## src/rtl/lcd_frame_seq.sv

```systemverilog
// Power-up/init sequencer and 32-character frame redraw for a 16x2 HD44780 LCD.
// Optional LCD_FRAME_SKIP_SAME_EN: a request for the message already on screen completes without a redraw.
module lcd_frame_seq #(
  parameter int POWERUP_CYC = 1000000,
  parameter int SETUP_CYC   = 4,
  parameter int EN_HIGH_CYC = 25,
  parameter int SETTLE_CYC  = 2500,
  parameter int CLEAR_CYC   = 100000
) (
  input  logic       clk,
  input  logic       rst,
  input  logic       req,
  input  logic [1:0] msg_sel,
  output logic       busy,
  output logic       done,
  output logic       LCD_ON,
  output logic       LCD_RW,
  output logic       LCD_EN,
  output logic       LCD_RS,
  inout  wire  [7:0] LCD_DATA
);

  // state  | meaning
  // PWRUP  | wait POWERUP_CYC after reset before the first init command
  // IDLE   | init finished, waiting for req
  // SETUP  | RS/DATA driven, EN low
  // EN_HI  | EN strobe high
  // SETTLE | EN low, waiting for the LCD to execute the byte
  // DONE   | one-cycle done pulse; behaves like IDLE for the next req
  // Init bytes (in_init=1) and frame bytes share SETUP/EN_HI/SETTLE.
  typedef enum logic [2:0] {
    S_PWRUP, S_IDLE, S_SETUP, S_EN_HI, S_SETTLE, S_DONE
  } state_t;

  localparam logic [31:0] T_PWR   = 32'(POWERUP_CYC - 1);
  localparam logic [31:0] T_SETUP = 32'(SETUP_CYC - 1);
  localparam logic [31:0] T_EN    = 32'(EN_HIGH_CYC - 1);
  localparam logic [31:0] T_SET   = 32'(SETTLE_CYC - 1);
  localparam logic [31:0] T_CLR   = 32'(CLEAR_CYC - 1);

  localparam logic [127:0] L1_Q1  = "Question 1      ";
  localparam logic [127:0] L1_Q2  = "Question 2      ";
  localparam logic [127:0] L1_OK  = "Correct!        ";
  localparam logic [127:0] L1_BAD = "Wrong - retry   ";
  localparam logic [127:0] L2_SW  = "Enter on SW[9:0]";
  localparam logic [127:0] L2_SP  = "                ";

  state_t      state;
  logic [31:0] tmr;
  logic [5:0]  step;
  logic [1:0]  init_idx;
  logic        in_init;
  logic [1:0]  msg_q;
  logic [7:0]  data_q;
  logic [31:0] settle_last;
`ifdef LCD_FRAME_SKIP_SAME_EN
  logic [1:0]  last_msg;
  logic        last_vld;
`endif

  function automatic logic [7:0] init_cmd(input logic [1:0] idx);
    case (idx)
      2'd0:    return 8'h38;
      2'd1:    return 8'h0C;
      2'd2:    return 8'h01;
      default: return 8'h06;
    endcase
  endfunction

  // Returns {rs, data} for frame step s of message m.
  function automatic logic [8:0] frame_byte(input logic [1:0] m, input logic [5:0] s);
    logic [127:0] l1;
    logic [127:0] l2;
    logic [3:0]   col;
    logic [6:0]   lo;
    case (m)
      2'd0:    begin l1 = L1_Q1;  l2 = L2_SW; end
      2'd1:    begin l1 = L1_Q2;  l2 = L2_SW; end
      2'd2:    begin l1 = L1_OK;  l2 = L2_SP; end
      default: begin l1 = L1_BAD; l2 = L2_SP; end
    endcase
    if (s == 6'd0) return 9'h080;
    if (s == 6'd17) return 9'h0C0;
    col = (s <= 6'd16) ? 4'(s - 6'd1) : 4'(s - 6'd18);
    lo  = {4'd15 - col, 3'b000};
    return (s <= 6'd16) ? {1'b1, l1[lo +: 8]} : {1'b1, l2[lo +: 8]};
  endfunction

  assign LCD_ON   = 1'b1;
  assign LCD_RW   = 1'b0;
  assign LCD_DATA = data_q;
  assign settle_last = (!LCD_RS && data_q == 8'h01) ? T_CLR : T_SET;

  always_ff @(posedge clk or negedge rst) begin
    if (!rst) begin
      state    <= S_PWRUP;
      tmr      <= '0;
      step     <= '0;
      init_idx <= '0;
      in_init  <= 1'b1;
      msg_q    <= '0;
      data_q   <= '0;
      LCD_RS   <= 1'b0;
      LCD_EN   <= 1'b0;
      busy     <= 1'b1;
      done     <= 1'b0;
`ifdef LCD_FRAME_SKIP_SAME_EN
      last_msg <= '0;
      last_vld <= 1'b0;
`endif
    end else begin
      done <= 1'b0;
      case (state)
        S_PWRUP: begin
          if (tmr == T_PWR) begin
            tmr      <= '0;
            init_idx <= '0;
            in_init  <= 1'b1;
            LCD_RS   <= 1'b0;
            data_q   <= init_cmd(2'd0);
            state    <= S_SETUP;
          end else begin
            tmr <= tmr + 32'd1;
          end
        end
        S_IDLE, S_DONE: begin
          if (req) begin
            msg_q <= msg_sel;
            step  <= '0;
            tmr   <= '0;
            busy  <= 1'b1;
`ifdef LCD_FRAME_SKIP_SAME_EN
            if (last_vld && msg_sel == last_msg) begin
              state <= S_DONE;
              done  <= 1'b1;
            end else
`endif
            begin
              {LCD_RS, data_q} <= frame_byte(msg_sel, 6'd0);
              state <= S_SETUP;
            end
          end else begin
            busy  <= 1'b0;
            state <= S_IDLE;
          end
        end
        S_SETUP: begin
          if (tmr == T_SETUP) begin
            tmr    <= '0;
            LCD_EN <= 1'b1;
            state  <= S_EN_HI;
          end else begin
            tmr <= tmr + 32'd1;
          end
        end
        S_EN_HI: begin
          if (tmr == T_EN) begin
            tmr    <= '0;
            LCD_EN <= 1'b0;
            state  <= S_SETTLE;
          end else begin
            tmr <= tmr + 32'd1;
          end
        end
        S_SETTLE: begin
          if (tmr == settle_last) begin
            tmr <= '0;
            if (in_init) begin
              if (init_idx == 2'd3) begin
                in_init <= 1'b0;
                busy    <= 1'b0;
                state   <= S_IDLE;
              end else begin
                init_idx <= init_idx + 2'd1;
                LCD_RS   <= 1'b0;
                data_q   <= init_cmd(init_idx + 2'd1);
                state    <= S_SETUP;
              end
            end else if (step == 6'd33) begin
              done  <= 1'b1;
              busy  <= 1'b0;
              state <= S_DONE;
`ifdef LCD_FRAME_SKIP_SAME_EN
              last_msg <= msg_q;
              last_vld <= 1'b1;
`endif
            end else begin
              step <= step + 6'd1;
              {LCD_RS, data_q} <= frame_byte(msg_q, step + 6'd1);
              state <= S_SETUP;
            end
          end else begin
            tmr <= tmr + 32'd1;
          end
        end
        default: state <= S_PWRUP;
      endcase
    end
  end

endmodule
```

## config.mk

```make
export PLATFORM = asap7
export DESIGN_NAME = lcd_frame_seq
export DESIGN_NICKNAME = d
export VERILOG_FILES = /design/src/rtl/lcd_frame_seq.sv
export SDC_FILE = /design/constraint.sdc
export NUM_CORES = 1
export LEC_CHECK = 0
export BUFFER_PORTS_ARGS = -buffer_cell BUFx2_ASAP7_75t_R
export CORE_MARGIN = 1
export CORE_UTILIZATION = 32
export CORNER = TC
export CTS_CLUSTER_SIZE = 20
export DETAILED_ROUTE_END_ITERATION = 7
export PLACE_DENSITY_LB_ADDON = 0.3
export SETUP_SLACK_MARGIN = 50.0
export SLEW_MARGIN = 20
export SYNTH_ARGS = -nofsm -noshare
export SYNTH_HDL_FRONTEND = slang
export SYNTH_SLANG_ARGS = --single-unit
```

## constraint.sdc

```tcl
# times in ps, capacitances in fF
create_clock -name clk -period 900 [get_ports clk]
set_input_delay 45 -clock clk [delete_from_list [all_inputs] [get_ports clk]]
set_output_delay 45 -clock clk [all_outputs]
set_load 2 [all_outputs]
```

Word-level counts from Yosys, hierarchy flattened
Index checks and enable logic that the tools add are counted.
Cells by class
  add/sub/neg operators: 6
  multiply operators: 0
  div/mod/pow operators: 0
  order comparisons: 1
  equal/unequal tests: 30
  shift-type cells: 2
  multiplexer cells: 86
  bitwise logic cells: 0
  reductions and logical operators: 22
Operator list (count)
  2-to-1 mux 128 bit: 8
  case mux 125 bit (3 select lines): 1
  indexed part select 128 x 8 -> 8 bit: 2
  2-to-1 mux 32 bit: 5
  case mux 32 bit (5 select lines): 1
  2-to-1 mux 127 bit: 1
  2-to-1 mux 8 bit: 7
  2-to-1 mux 9 bit: 4
  adder 32 x 1 -> 32 bit, second input constant: 1
  equality test 32 x 17 -> 1 bit: 1
  equality test 32 x 2 -> 1 bit, second input constant: 1
  equality test 32 x 20 -> 1 bit, second input constant: 1
  equality test 32 x 5 -> 1 bit, second input constant: 1
  2-to-1 mux 1 bit: 32
  2-to-1 mux 6 bit: 4
  case mux 8 bit (3 select lines): 1
  2-to-1 mux 3 bit: 6
  inequality test 2 bit, second input constant: 9
  case mux 6 bit (3 select lines): 1
  2-to-1 mux 17 bit: 1
  case mux 3 bit (5 select lines): 1
  2-to-1 mux 2 bit: 6
  inequality test 3 bit, second input constant: 4
  case mux 6 bit (2 select lines): 1
  other kinds (32): 47
Storage, ports and cells
  bits in registers: 58
  bits in latches: 0
  memory bits (writable): 0
  bits in read-only memories: 0
  input bits: 5
  output and inout port bits: 14
  logic and storage cells: 158
  memories kept: 0

Longest topological paths before layout
Gate-level depths: netlist of the first run.
  depth in word-level cells: 18
  gate-level depth with buffers: 9
  mapped depth without buffers: 7

Worst setup path before layout of the first run
Ideal clock, no wire load.
  kind: register to register
  start: reg tmr[11]
  end: reg tmr[27]
  setup time: 18.8 ps
  data arrival time: 361.5 ps
  required time: 881.2 ps
  path slack: 519.8 ps
  cell stages (with the launch flop): 8
  path buffers: 0
  clock period less this slack: 380.2 ps
  cell sequence: DFFASRHQNx1 -> OR4x1 -> OR3x1 -> OR5x1 -> OR3x2 -> OR4x1 -> XOR2x2 -> AND2x2
Between the ends
  cells in the longest elaborated chain, start to end: 3
  elaborated cells on any way between the ends: 10
  classes of those cells: add/sub: 1; eq/ne: 4; mux: 5
RTL lines
  start: declaration: line 49  | logic [31:0] tmr;
  start signal: assignment: line 123  | tmr <= tmr + 32'd1;
  start signal: assignment: line 153  | tmr <= tmr + 32'd1;
  start signal: assignment: line 162  | tmr <= tmr + 32'd1;
  adder 32 x 1 -> 32 bit, or another cell as far along
  2-to-1 mux 32 bit (on tied branches)
  case mux 32 bit (5 select lines) *: line 113  | case (state)
Mark *: on every way between the ends. The rest lies on a longest branch, timed or not.
A chain may end at the register's enable or synchronous reset.

Final worst setup path of the first run
  start: reg step[0]
  end: reg data_q[1], in the netlist LCD_DATA[1]
Between the ends
  cells in the longest elaborated chain, start to end: 14
  elaborated cells on any way between the ends: 32
  classes of those cells: add/sub: 4; order compare: 1; eq/ne: 3; shift: 2; mux: 20; reduce/logical: 2
RTL lines
  start: declaration: line 50  | logic [5:0] step;
  start signal: assignment: line 188  | step <= step + 6'd1;
  branches (longest 14 deep; another with adder 6 x 1 -> 6 bit)
  end signal: assignment: line 120  | data_q <= init_cmd(2'd0);
  end signal: assignment: line 176  | data_q <= init_cmd(init_idx + 2'd1);
  end signal: assignment: line 189  | {LCD_RS, data_q} <= frame_byte(msg_q, step + 6'd1);
  end: declaration: line 54  | logic [7:0] data_q;
Several ways; the timed one is not identified. The select of a mux whose other input is x is not followed.

==> results of run 1 <==
[report_power, final]
group	total [W]	switching [W]	internal, W
logic	0.00000605	0.00000459	0.00000140
registers	0.0000475	0.000000258	0.0000473
clock network	0.0000563	0.0000341	0.0000222
[worst max-delay path, cell delays in order, from the launching register on]
cell and delay [ps]:
DFFASRHQNx1 151, INVx1 103, OR3x1 71, AND5x1 38
OR3x1 29, AND5x1 23, OR4x1 36, AO22x1 27
[per-stage QoR]
stage                     worst slack, ps  instance area (sq um)   util  hold WS (ps)
after CTS                             418                   73.4  0.353          6.16
after floorplan                       520                   70.5      -          18.3
final                                 408                   73.4  0.353          7.34
after global routing                  400                   73.4  0.353          3.37
after detailed placement              423                   71.4  0.344          62.2
after global placement                430                   71.4  0.344          61.7
[kinds of logic (layout without fill, tap and decap cells)]
kind of cell / after synthesis / in the layout / synth area share
other: 2 / 60 / 0.00129
buffers and inverters: 71 / 64 / 0.0633
and+or+nand+nor: 239 / 239 / 0.330
adders and majority gates: 2 / 2 / 0.00386
DFF: 58 / 58 / 0.323
AOI/OAI and AO/OA: 139 / 139 / 0.234
xor gates and xnor gates: 19 / 19 / 0.0448
[sequential cells by signal, summed over array words and instances (netlist names), 2 cells and up]
register and flops:
step 6, tmr 32, LCD_DATA 8, msg_q 2, state 3, init_idx 2
[layout make-up]
type | count | area (sq um) | area share
well taps | 106 | 3.09 | 0.0421
repair buffers | 15 | 1.11 | 0.0151
multi-input cells | 399 | 41.6 | 0.567
inverters | 33 | 1.44 | 0.0197
clock buffers | 9 | 0.919 | 0.0125
clock inverters | 7 | 0.656 | 0.00893
flip-flops and latches | 58 | 22.0 | 0.299
tie cells | 60 | 2.62 | 0.0357
[cells in the mapped netlist]
master / n / area, sq um
OR3x1: 34 / 2.97
NAND3x1: 5 / 0.802
AOI211x1: 1 / 0.175
AOI21x1: 7 / 0.816
AO21x1: 39 / 3.41
AO221x1: 10 / 1.46
AND3x1: 40 / 3.50
AND5x1: 12 / 1.40
OR5x1: 3 / 0.350
OA22x2: 1 / 0.146
AOI22x1: 1 / 0.146
OR3x2: 1 / 0.102
NAND2x1: 33 / 2.89
BUFx6f: 1 / 0.146
XOR2x2: 12 / 1.92
DFFASRHQNx1: 58 / 22.0
TIELOx1: 1 / 0.0437
OAI22x1: 1 / 0.146
MAJx2: 2 / 0.262
OA21x2: 27 / 2.76
BUFx2: 36 / 2.62
AO211x2: 2 / 0.467
OA31x2: 3 / 0.656
NOR2x1: 23 / 2.01
BUFx3: 1 / 0.0875
XNOR2x2: 7 / 1.12
TIEHIx1: 1 / 0.0437
OR4x1: 17 / 1.74
AO32x1: 10 / 1.17
OR2x2: 15 / 1.31
AND4x1: 19 / 1.94
OA211x2: 13 / 1.52
AND2x2: 34 / 2.97
INVx1: 33 / 1.44
AO31x2: 1 / 0.233
AND3x2: 1 / 0.102
AO22x1: 4 / 0.525
AO222x2: 1 / 0.175
NOR3x1: 2 / 0.321
OAI21x1: 18 / 2.10
[cells in the final DEF, fill, tap and decap left out, types with 3 or more instances in the layout]
cell         instances
XOR2x2              12
BUFx4                9
OA211x2             13
OR3x1               34
OA21x2              27
TIEHIx1             59
AND4x1              19
AND2x2              34
INVx1               33
AO32x1              10
BUFx2               14
DFFASRHQNx1         58
OR2x2               15
NAND3x1              5
AOI21x1              7
NOR2x1              23
NAND2x1             33
AO21x1              39
AND5x1              12
AO221x1             10
AO22x1               4
OR5x1                3
XNOR2x2              7
AND3x1              40
OA31x2               3
INVx5                3
OAI21x1             18
OR4x1               17
[path summary, 6_finish.rpt]
path	endpoint	start	depth (start not counted)
worst max-delay path	LCD_DATA[1]$_DFFE_PN0P_	step[0]$_DFFE_PN0P_	7
worst min-delay path	LCD_DATA[5]$_DFFE_PN0P_	LCD_DATA[5]	2
worst max register to register	LCD_DATA[1]$_DFFE_PN0P_	step[0]$_DFFE_PN0P_	7
worst min register to register	LCD_DATA[7]$_DFFE_PN0P_	LCD_DATA[7]$_DFFE_PN0P_	1
max in group asynchronous	in_init$_DFFE_PN1P_	rst	2
min in group asynchronous	tmr[25]$_DFFE_PN0P_	rst	2
[per-layer routing]
layer | track usage | wire length [microns] | up-vias
M7 | 0.00103 | 2 | -
M1 | - | - | 1963
M5 | 0.0137 | 31 | 2
M6 | 0 | 0 | 2
M3 | 0.135 | 790 | 302
M2 | 0.146 | 561 | 2966
M4 | 0.0170 | 112 | 35
==> flow_summary_export.csv, run 1 <==
group,metric,value,unit
sta,maxSlewHeadroom,0.319,
sta,rsz0062_at_grt,"false",
drt,num_vias,5270,
cells_and_area,diodes,0,
clock_tree,cts_setup_buffers,0,
sta,fmax,2.03,GHz
pwr,p_leak,64.3,nW
yosys,synth_area,68.0,sq um
yosys,syn_inst,530,
global_routing,grt_overflow,0,
outcome,status,"completed",
sta,fin_crit,492,ps
clock_tree,clockRootBuffer,"BUFx4",
cells_and_area,layoutNonFillerInstCount,687,
sta,finalMaxSlewViolations,0,
floorplan,coreArea,208,sq um
clock_tree,cts.sinks,58,
critical_path,crit_required,957,ps
critical_path,criticalPathCategory,"flip-flop to flip-flop",
critical_path,start_kind,"flip-flop",
drt,routed_wl,1.50,mm
floorplan,start_util,0.327,
sta,clock-skew-final,4.95,ps
yosys,ys_types,40,
cells_and_area,area_growth_syn_to_layout,8.02,%
global_routing,grt_max_degree,59,
pwr,max-vdd-ir-drop,0.000546,V
drt,wl_per_cell,2.18,microns
clock_tree,ctsResizeCount,0,
clock_tree,h-tree-depth,3,
global_routing,grt_pass1_vias,4689,
clock_tree,clock_latency,64,ps
clock_tree,numCtsBuffers,9,
clock_tree,cts_buffer_depth,2,
cells_and_area,drive_above_1_share,0.260,
floorplan,ios,19,
floorplan,rows,53,
critical_path,cp.arrival,549,ps
sta,fin_crit_sh,0.547,
yosys,ys_ff_latch,58,
yosys,postSynthAreaPerCell,0.128,sq um
drt,final_antenna_net_count,0,
sta,worst_pin_slew,218,ps
sta,tns,0,ps
flow_run,cap_viol_max_count,0,
floorplan,dieArea,275,sq um
pwr,power_density,1500,mW/mm^2
min_path,hold_path_class,"input pin to flip-flop",
cells_and_area,final_nets,581,
drt,drcViolationCount,0,
pwr,power,0.000110,W
yosys,yosysWarnings,1,
yosys,synth_seq_area_share,0.323,
sta,final_hold_viol_count,0,
sta,setup_viol,0,
place,dp_hpwl,1.08,mm
place,routabilityCongestion,0.589,
place,dp_cells,665,
floorplan,die_h,16.6,microns
critical_path,r2r_slack,408,ps
critical_path,crit_path_end_kind,"flip-flop",
clock_tree,postCtsHoldBufs,6,
global_routing,grt_usage,0.0645,
global_routing,grt_pass1_wl,2.36,mm
drt,first_pass_iters,4,
critical_path,worstPathMaxFanout,27,
drt,drtIter0Drc,168,
drt,routed_via_density,7.67,
place,io_buffers,8,
cells_and_area,fillers,993,
clock_tree,clkSlewWorstSetupHoldPaths,23,ps
clock_tree,tritoncts,"done",
floorplan,dieWidth,16.6,microns
Note: power is estimated with default switching activity, not from simulation.
==> run 2, diff against run 1 <==
ABC_AREA = 1   (was unset)
clock period = 480 ps   (was 900 ps; I/O delays follow)
==> run 2 against run 1 <==
The flow now finishes with violations (hold timing); synthesized area up 8.4%; clock-buffer cell count rose by 5; global-route usage decreased by 0.17 points; cell area is 14% higher; register-to-register slack worse by 340 ps; maximum frequency grew 19%.
==> flow_summary_export.csv, run 2 <==
group,metric,value,unit
sta,fin_crit_sh,0.863,
yosys,synth_top_flop_cell,"DFFASRHQNx1",
drt,num_vias,5460,
sta,timing.hold.ws,-0.233,ps
outcome,status,"finished, violations left",
critical_path,start_kind,"flip-flop",
critical_path,timing.critical_path.mode_cell,"OAI21x1",
critical_path,cp_slowest_cell,"DFFASRHQNx1",
critical_path,slowest_delay,66,ps
drt,drtIter0Drc,75,
sta,fin_crit,414,ps
cells_and_area,layout.cells.most_common,"INVx1",
drt,final_antenna_net_count,0,
floorplan,start_util,0.328,
clock_tree,cts.sinks,58,
cells_and_area,regMostFlops,"tmr",
cells_and_area,final_cell_mix,"INVx1, NAND2x1, NOR2x1",
place,dp_hpwl,1.16,mm
global_routing,grt_usage,0.0627,
clock_tree,clkSlewWorstSetupHoldPaths,21,ps
sta,worst_pin_slew,210,ps
drt,wl_m3,780,microns
outcome,violations,"hold timing",
place,place_area,79.3,sq um
drt,m2_length,624,microns
cells_and_area,layoutNonFillerInstCount,847,
yosys,synth_seq_area_share,0.298,
cells_and_area,largest_register_ffs,32,
sta,setup_viol,0,
global_routing,grt_max_degree,45,
sta,finalMaxSlewViolations,0,
drt,routed-wl-m4,77,microns
yosys,syn_inst,634,
sta,clock-skew-final,4.26,ps
sta,fmax,2.41,GHz
flow_run,cap_viol_max_count,0,
yosys,synthTopCellsByCount,"INVx1, NAND2x1, NOR2x1",
pwr,p_leak,77.6,nW
cells_and_area,drive_above_1_share,0.170,
drt,routed_wl,1.51,mm
global_routing,grt_pass1_wl,2.43,mm
global_routing,grt_overflow,0,
critical_path,crit_path_end_kind,"flip-flop",
clock_tree,numCtsBuffers,9,
place,routabilityCongestion,0.566,
clock_tree,tritoncts,"done",
place,io_buffers,8,
critical_path,criticalPathCategory,"flip-flop to flip-flop",
drt,routed_via_density,6.45,
place,dp_cells,802,
critical_path,reg2regPathDepth,14,
cells_and_area,design_area,83.7,sq um
critical_path,r2r-end,"LCD_DATA[6]$_DFFE_PN0P_",
sta,rsz0062_at_grt,"false",
pwr,power_density,2720,mW/mm^2
yosys,postSynthAreaPerCell,0.116,sq um
global_routing,grt_pass1_vias,4901,
min_path,hold_path_class,"input pin to asynchronous set/reset pin",
clock_tree,clockRootBuffer,"BUFx4",
pwr,max-vdd-ir-drop,0.00118,V
yosys,synth_area,73.7,sq um
clock_tree,cts_buffer_depth,2,
cells_and_area,area_growth_syn_to_layout,13.6,%
yosys,synthArstFlopShare,1.00,
yosys,yosysMostFrequentCell,"INVx1",
critical_path,cp.arrival,458,ps
floorplan,dieWidth,17.2,microns
drt,drcViolationCount,0,
yosys,synth_top_area_frac,0.298,
critical_path,crit_start,"step[0]$_DFFE_PN0P_",
cells_and_area,diodes,0,
clock_tree,clock_latency,63,ps
critical_path,reg2reg_from,"step[0]$_DFFE_PN0P_",
critical_path,path_cells,"BUFx6f -> NOR2x2 -> NAND2x2 -> OAI21x1 -> AOI21x1 -> BUFx6f -> XOR2x2 -> NAND2x1 -> NOR2x1 -> AO21x2 -> OAI21x1 -> AOI21x1 -> NOR2x1 -> OAI21x1",
floorplan,dieArea,295,sq um
critical_path,worstPathMaxFanout,12,
yosys,yosysTopAreaCell,"DFFASRHQNx1",
sta,final_hold_viol_count,2,
sta,tns,0,ps
critical_path,crit_required,523,ps
floorplan,ios,19,
yosys,yosysWarnings,1,
yosys,ys_ff_latch,58,
pwr,power,0.000228,W
floorplan,coreArea,225,sq um
floorplan,rows,55,
yosys,ys_types,36,
drt,first_pass_iters,2,
cells_and_area,final_nets,738,
yosys,ys_top_cells_by_area,"DFFASRHQNx1, NAND2x1, NOR2x1",
drt,wl_per_cell,1.78,microns
floorplan,die_h,17.2,microns
clock_tree,h-tree-depth,3,
critical_path,r2r_slack,66,ps
sta,maxSlewHeadroom,0.342,
==> run 2: kinds of logic after synthesis <==
kind of cell	synth area share
simple gates	0.400
flops	0.298
other cells	0.00119
compound gates	0.186
xor+xnor	0.0261
buf+inv	0.0882
==> run 2: routing by layer <==
layer	vias up	share of wire	GRT usage
M1	2208	-	-
M2	3041	0.41	0.148
M3	188	0.52	0.128
M4	23	0.051	0.0147
M5	0	0.016	0.0142
M6	0	0	0
M7	-	0	0
==> run 2: worst max-delay path: cells and delay by family (launching register included) <==
family | cells | cell delay, ps
buffers and inverters | 2 | 59
and+or+nand+nor | 5 | 85
DFF | 1 | 66
AOI/OAI and AO/OA | 6 | 119
xor gates and xnor gates | 1 | 57
==> run 2: how the worst max path moves through the flow <==
stage,end,slack (ps),cells past startpoint
5_1_grt,LCD_DATA[6]$_DFFE_PN0P_,50,13
3_3_place_gp,LCD_DATA[6]$_DFFE_PN0P_,34,12
6_report,LCD_DATA[6]$_DFFE_PN0P_,66,14
3_5_place_dp,LCD_DATA[4]$_DFFE_PN0P_,31,12
2_1_floorplan,LCD_DATA[0]$_DFFE_PN0P_,84,15
4_1_cts,LCD_DATA[5]$_DFFE_PN0P_,57,11
==> run 2: layout make-up <==
cell class                      count  area, sq um
Fill cell                        1122          141
Multi-Input combinational cell    451         45.2
Sequential cell                    58         22.0
Inverter                          102         4.58
Timing Repair Buffer               51         4.40
Tap cell                          110         3.21
Tie cell                           60         2.62
Clock buffer                       14         1.62
Clock inverter                      1       0.0875
==> run 2: timing repair <==
item | 4_1_cts | 5_1_grt
gates resized for setup | 2 | 2
setup buffers | 4 | 14
pin swaps | 0 | 5
endpoints found under the hold margin | 6 | 4
endpoints found under the setup margin | 7 | 7
hold buffers | 8 | 4
==> run 2: through the flow <==
step                      utilization  setup WS [ps]
final                           0.373           65.6
after global routing            0.373           50.2
after CTS                       0.366           56.9
after detailed placement        0.353           30.5
after global placement          0.353           34.5
after floorplan                     -           83.8
==> run 2: where the power goes <==
part           leakage [nW]  switching (W)  internal, W
registers              10.4    0.000000240     0.000104
logic                  65.1     0.00000807   0.00000215
clock network          2.10      0.0000523    0.0000610
total                  77.6      0.0000606     0.000167
==> run 3, diff against run 2 <==
REMOVE_ABC_BUFFERS = 1   (was unset)
SETUP_SLACK_MARGIN = unset   (was 50.0)
==> run 3 against run 2 <==
The flow now finishes without violations; via count shrank 0.37%; sequential cell count did not move; routed wire length increased by 1.3%.
==> flow_summary_export.csv, run 3 (synthesis results as in run 2) <==
group,metric,value,unit
floorplan,coreArea,225,sq um
critical_path,criticalPathCategory,"flip-flop to flip-flop",
cells_and_area,final_cell_mix,"INVx1, NAND2x1, NOR2x1",
critical_path,crit_required,525,ps
clock_tree,cts_buffer_depth,2,
floorplan,rows,55,
critical_path,start_kind,"flip-flop",
sta,fmax,2.21,GHz
sta,clock-skew-final,4.63,ps
drt,drtIter0Drc,94,
place,pre_cts_slack,30.2,ps
critical_path,r2r_slack,28,ps
critical_path,timing.critical_path.mode_cell,"OAI21x1",
critical_path,path_cells,"NOR3x2 -> NAND3x2 -> AOI21x1 -> BUFx3 -> XOR2x2 -> NAND2x1 -> NOR2x1 -> OAI21x1 -> OAI21x1 -> OAI21x1 -> AOI21x1 -> OAI21x1",
sta,rsz0062_at_grt,"false",
sta,setup_ws,28.1,ps
clock_tree,numCtsBuffers,9,
cells_and_area,drive_above_1_share,0.149,
clock_tree,clockRootBuffer,"BUFx4",
sta,final_hold_viol_count,0,
global_routing,grt_usage,0.0642,
cells_and_area,diodes,0,
cells_and_area,area_growth_syn_to_layout,11.7,%
drt,first_pass_iters,4,
clock_tree,h-tree-depth,3,
sta,tns,0,ps
drt,drcViolationCount,0,
critical_path,worstPathMaxFanout,8,
critical_path,cp_slowest_cell,"DFFASRHQNx1",
floorplan,ios,19,
pwr,p_leak,73.9,nW
floorplan,dieArea,295,sq um
floorplan,dieWidth,17.2,microns
critical_path,slowest_delay,95,ps
sta,worst_pin_slew,179,ps
critical_path,cp.arrival,496,ps
critical_path,crit_path_end_kind,"flip-flop",
sta,fin_crit_sh,0.941,
drt,wl_per_cell,1.83,microns
clock_tree,cts.sinks,58,
pwr,power_density,2880,mW/mm^2
place,io_buffers,8,
place,dp_hpwl,1.19,mm
drt,num_vias,5440,
drt,routed_via_density,6.52,
critical_path,reg2reg_from,"step[1]$_DFFE_PN0P_",
pwr,max-vdd-ir-drop,0.00110,V
cells_and_area,fillers,1175,
place,routabilityCongestion,0.569,
clock_tree,clock_latency,63,ps
global_routing,grt_overflow,0,
cells_and_area,layout.cells.most_common,"INVx1",
clock_tree,clkSlewWorstSetupHoldPaths,21,ps
cells_and_area,largest_register_ffs,32,
clock_tree,tritoncts,"done",
critical_path,r2r-end,"LCD_DATA[0]$_DFFE_PN0P_",
sta,maxSlewHeadroom,0.441,
cells_and_area,regMostFlops,"tmr",
min_path,hold_path_class,"input pin to asynchronous set/reset pin",
floorplan,start_util,0.328,
sta,fin_crit,452,ps
global_routing,grt_max_degree,36,
sta,finalMaxSlewViolations,0,
global_routing,grt_pass1_wl,2.48,mm
sta,timing.hold.ws,2.15,ps
sta,setup_viol,0,
drt,final_antenna_net_count,0,
critical_path,reg2regPathDepth,12,
drt,routed_wl,1.53,mm
outcome,status,"completed",
cells_and_area,final_nets,724,
flow_run,cap_viol_max_count,0,
global_routing,grt_pass1_vias,5016,
floorplan,die_h,17.2,microns
-- run 3: cell count changes in the layout (fill, tap and decap cells not counted), sizes merged --
cell | before | now
INV | 103 | 105
BUF | 65 | 50
-- run 3: through the flow --
step	instance area, sq um	std cells	power (W)	util
global route	82.3	834	0.000240	0.367
CTS	82.0	830	0.000234	0.365
finish	82.3	834	0.000237	0.367
floorplan	74.3	671	0.000112	-
detailed placement	79.5	805	0.000116	0.354
global placement	79.5	805	0.000116	0.354
-- run 3: worst max path at each step --
stage          cells past startpoint                      end  slack, ps           startpoint
5_1_grt                           12  LCD_DATA[0]$_DFFE_PN0P_          9  step[1]$_DFFE_PN0P_
2_1_floorplan                     11  LCD_DATA[5]$_DFFE_PN0P_          3  step[0]$_DFFE_PN0P_
3_5_place_dp                      12  LCD_DATA[0]$_DFFE_PN0P_         30  step[1]$_DFFE_PN0P_
4_1_cts                           12  LCD_DATA[0]$_DFFE_PN0P_         30  step[1]$_DFFE_PN0P_
6_report                          12  LCD_DATA[0]$_DFFE_PN0P_         28  step[1]$_DFFE_PN0P_
3_3_place_gp                      12  LCD_DATA[0]$_DFFE_PN0P_         29  step[1]$_DFFE_PN0P_
-- run 3: power by group --
group	total (W)	internal (W)	switching, W
sequential	0.000104	0.000104	0.000000252
clock	0.000123	0.0000671	0.0000555
combinational	0.0000105	0.00000225	0.00000819
total	0.000237	0.000173	0.0000639
-- run 3: final cells by class --
class	count	area [sq um]	area share
Multi-Input combinational cell	451	45.1	0.548
Timing Repair Buffer	37	2.93	0.0356
Tie cell	60	2.62	0.0319
Tap cell	110	3.21	0.0390
Clock inverter	3	0.219	0.00266
Clock buffer	13	1.68	0.0204
Sequential cell	58	22.0	0.267
Inverter	102	4.55	0.0553
-- run 3: critical path, delay by kind of cell, from the launching register on --
family                    cells  cell delay [ps]
and+or+nand+nor               4              145
AOI/OAI and AO/OA             6              111
DFF                           1               95
xor gates and xnor gates      1               43
buffers and inverters         1               34
-- run 3: what timing repair did --
action,in CTS,in global routing
endpoints found under the setup margin,0,0
hold endpoints to repair,38,4
setup buffers,0,0
hold buffers,9,4
gates resized for setup,0,0
-- run 3: routing by layer --
| metal | track usage | routed length, microns | vias to the layer above |
|---|---|---|---|
| M5 | 0.0138 | 24 | 0 |
| M6 | 0 | 0 | 0 |
| M2 | 0.152 | 634 | 3037 |
| M7 | 0 | 0 | - |
| M4 | 0.0155 | 95 | 19 |
| M3 | 0.130 | 771 | 204 |
| M1 | - | - | 2180 |
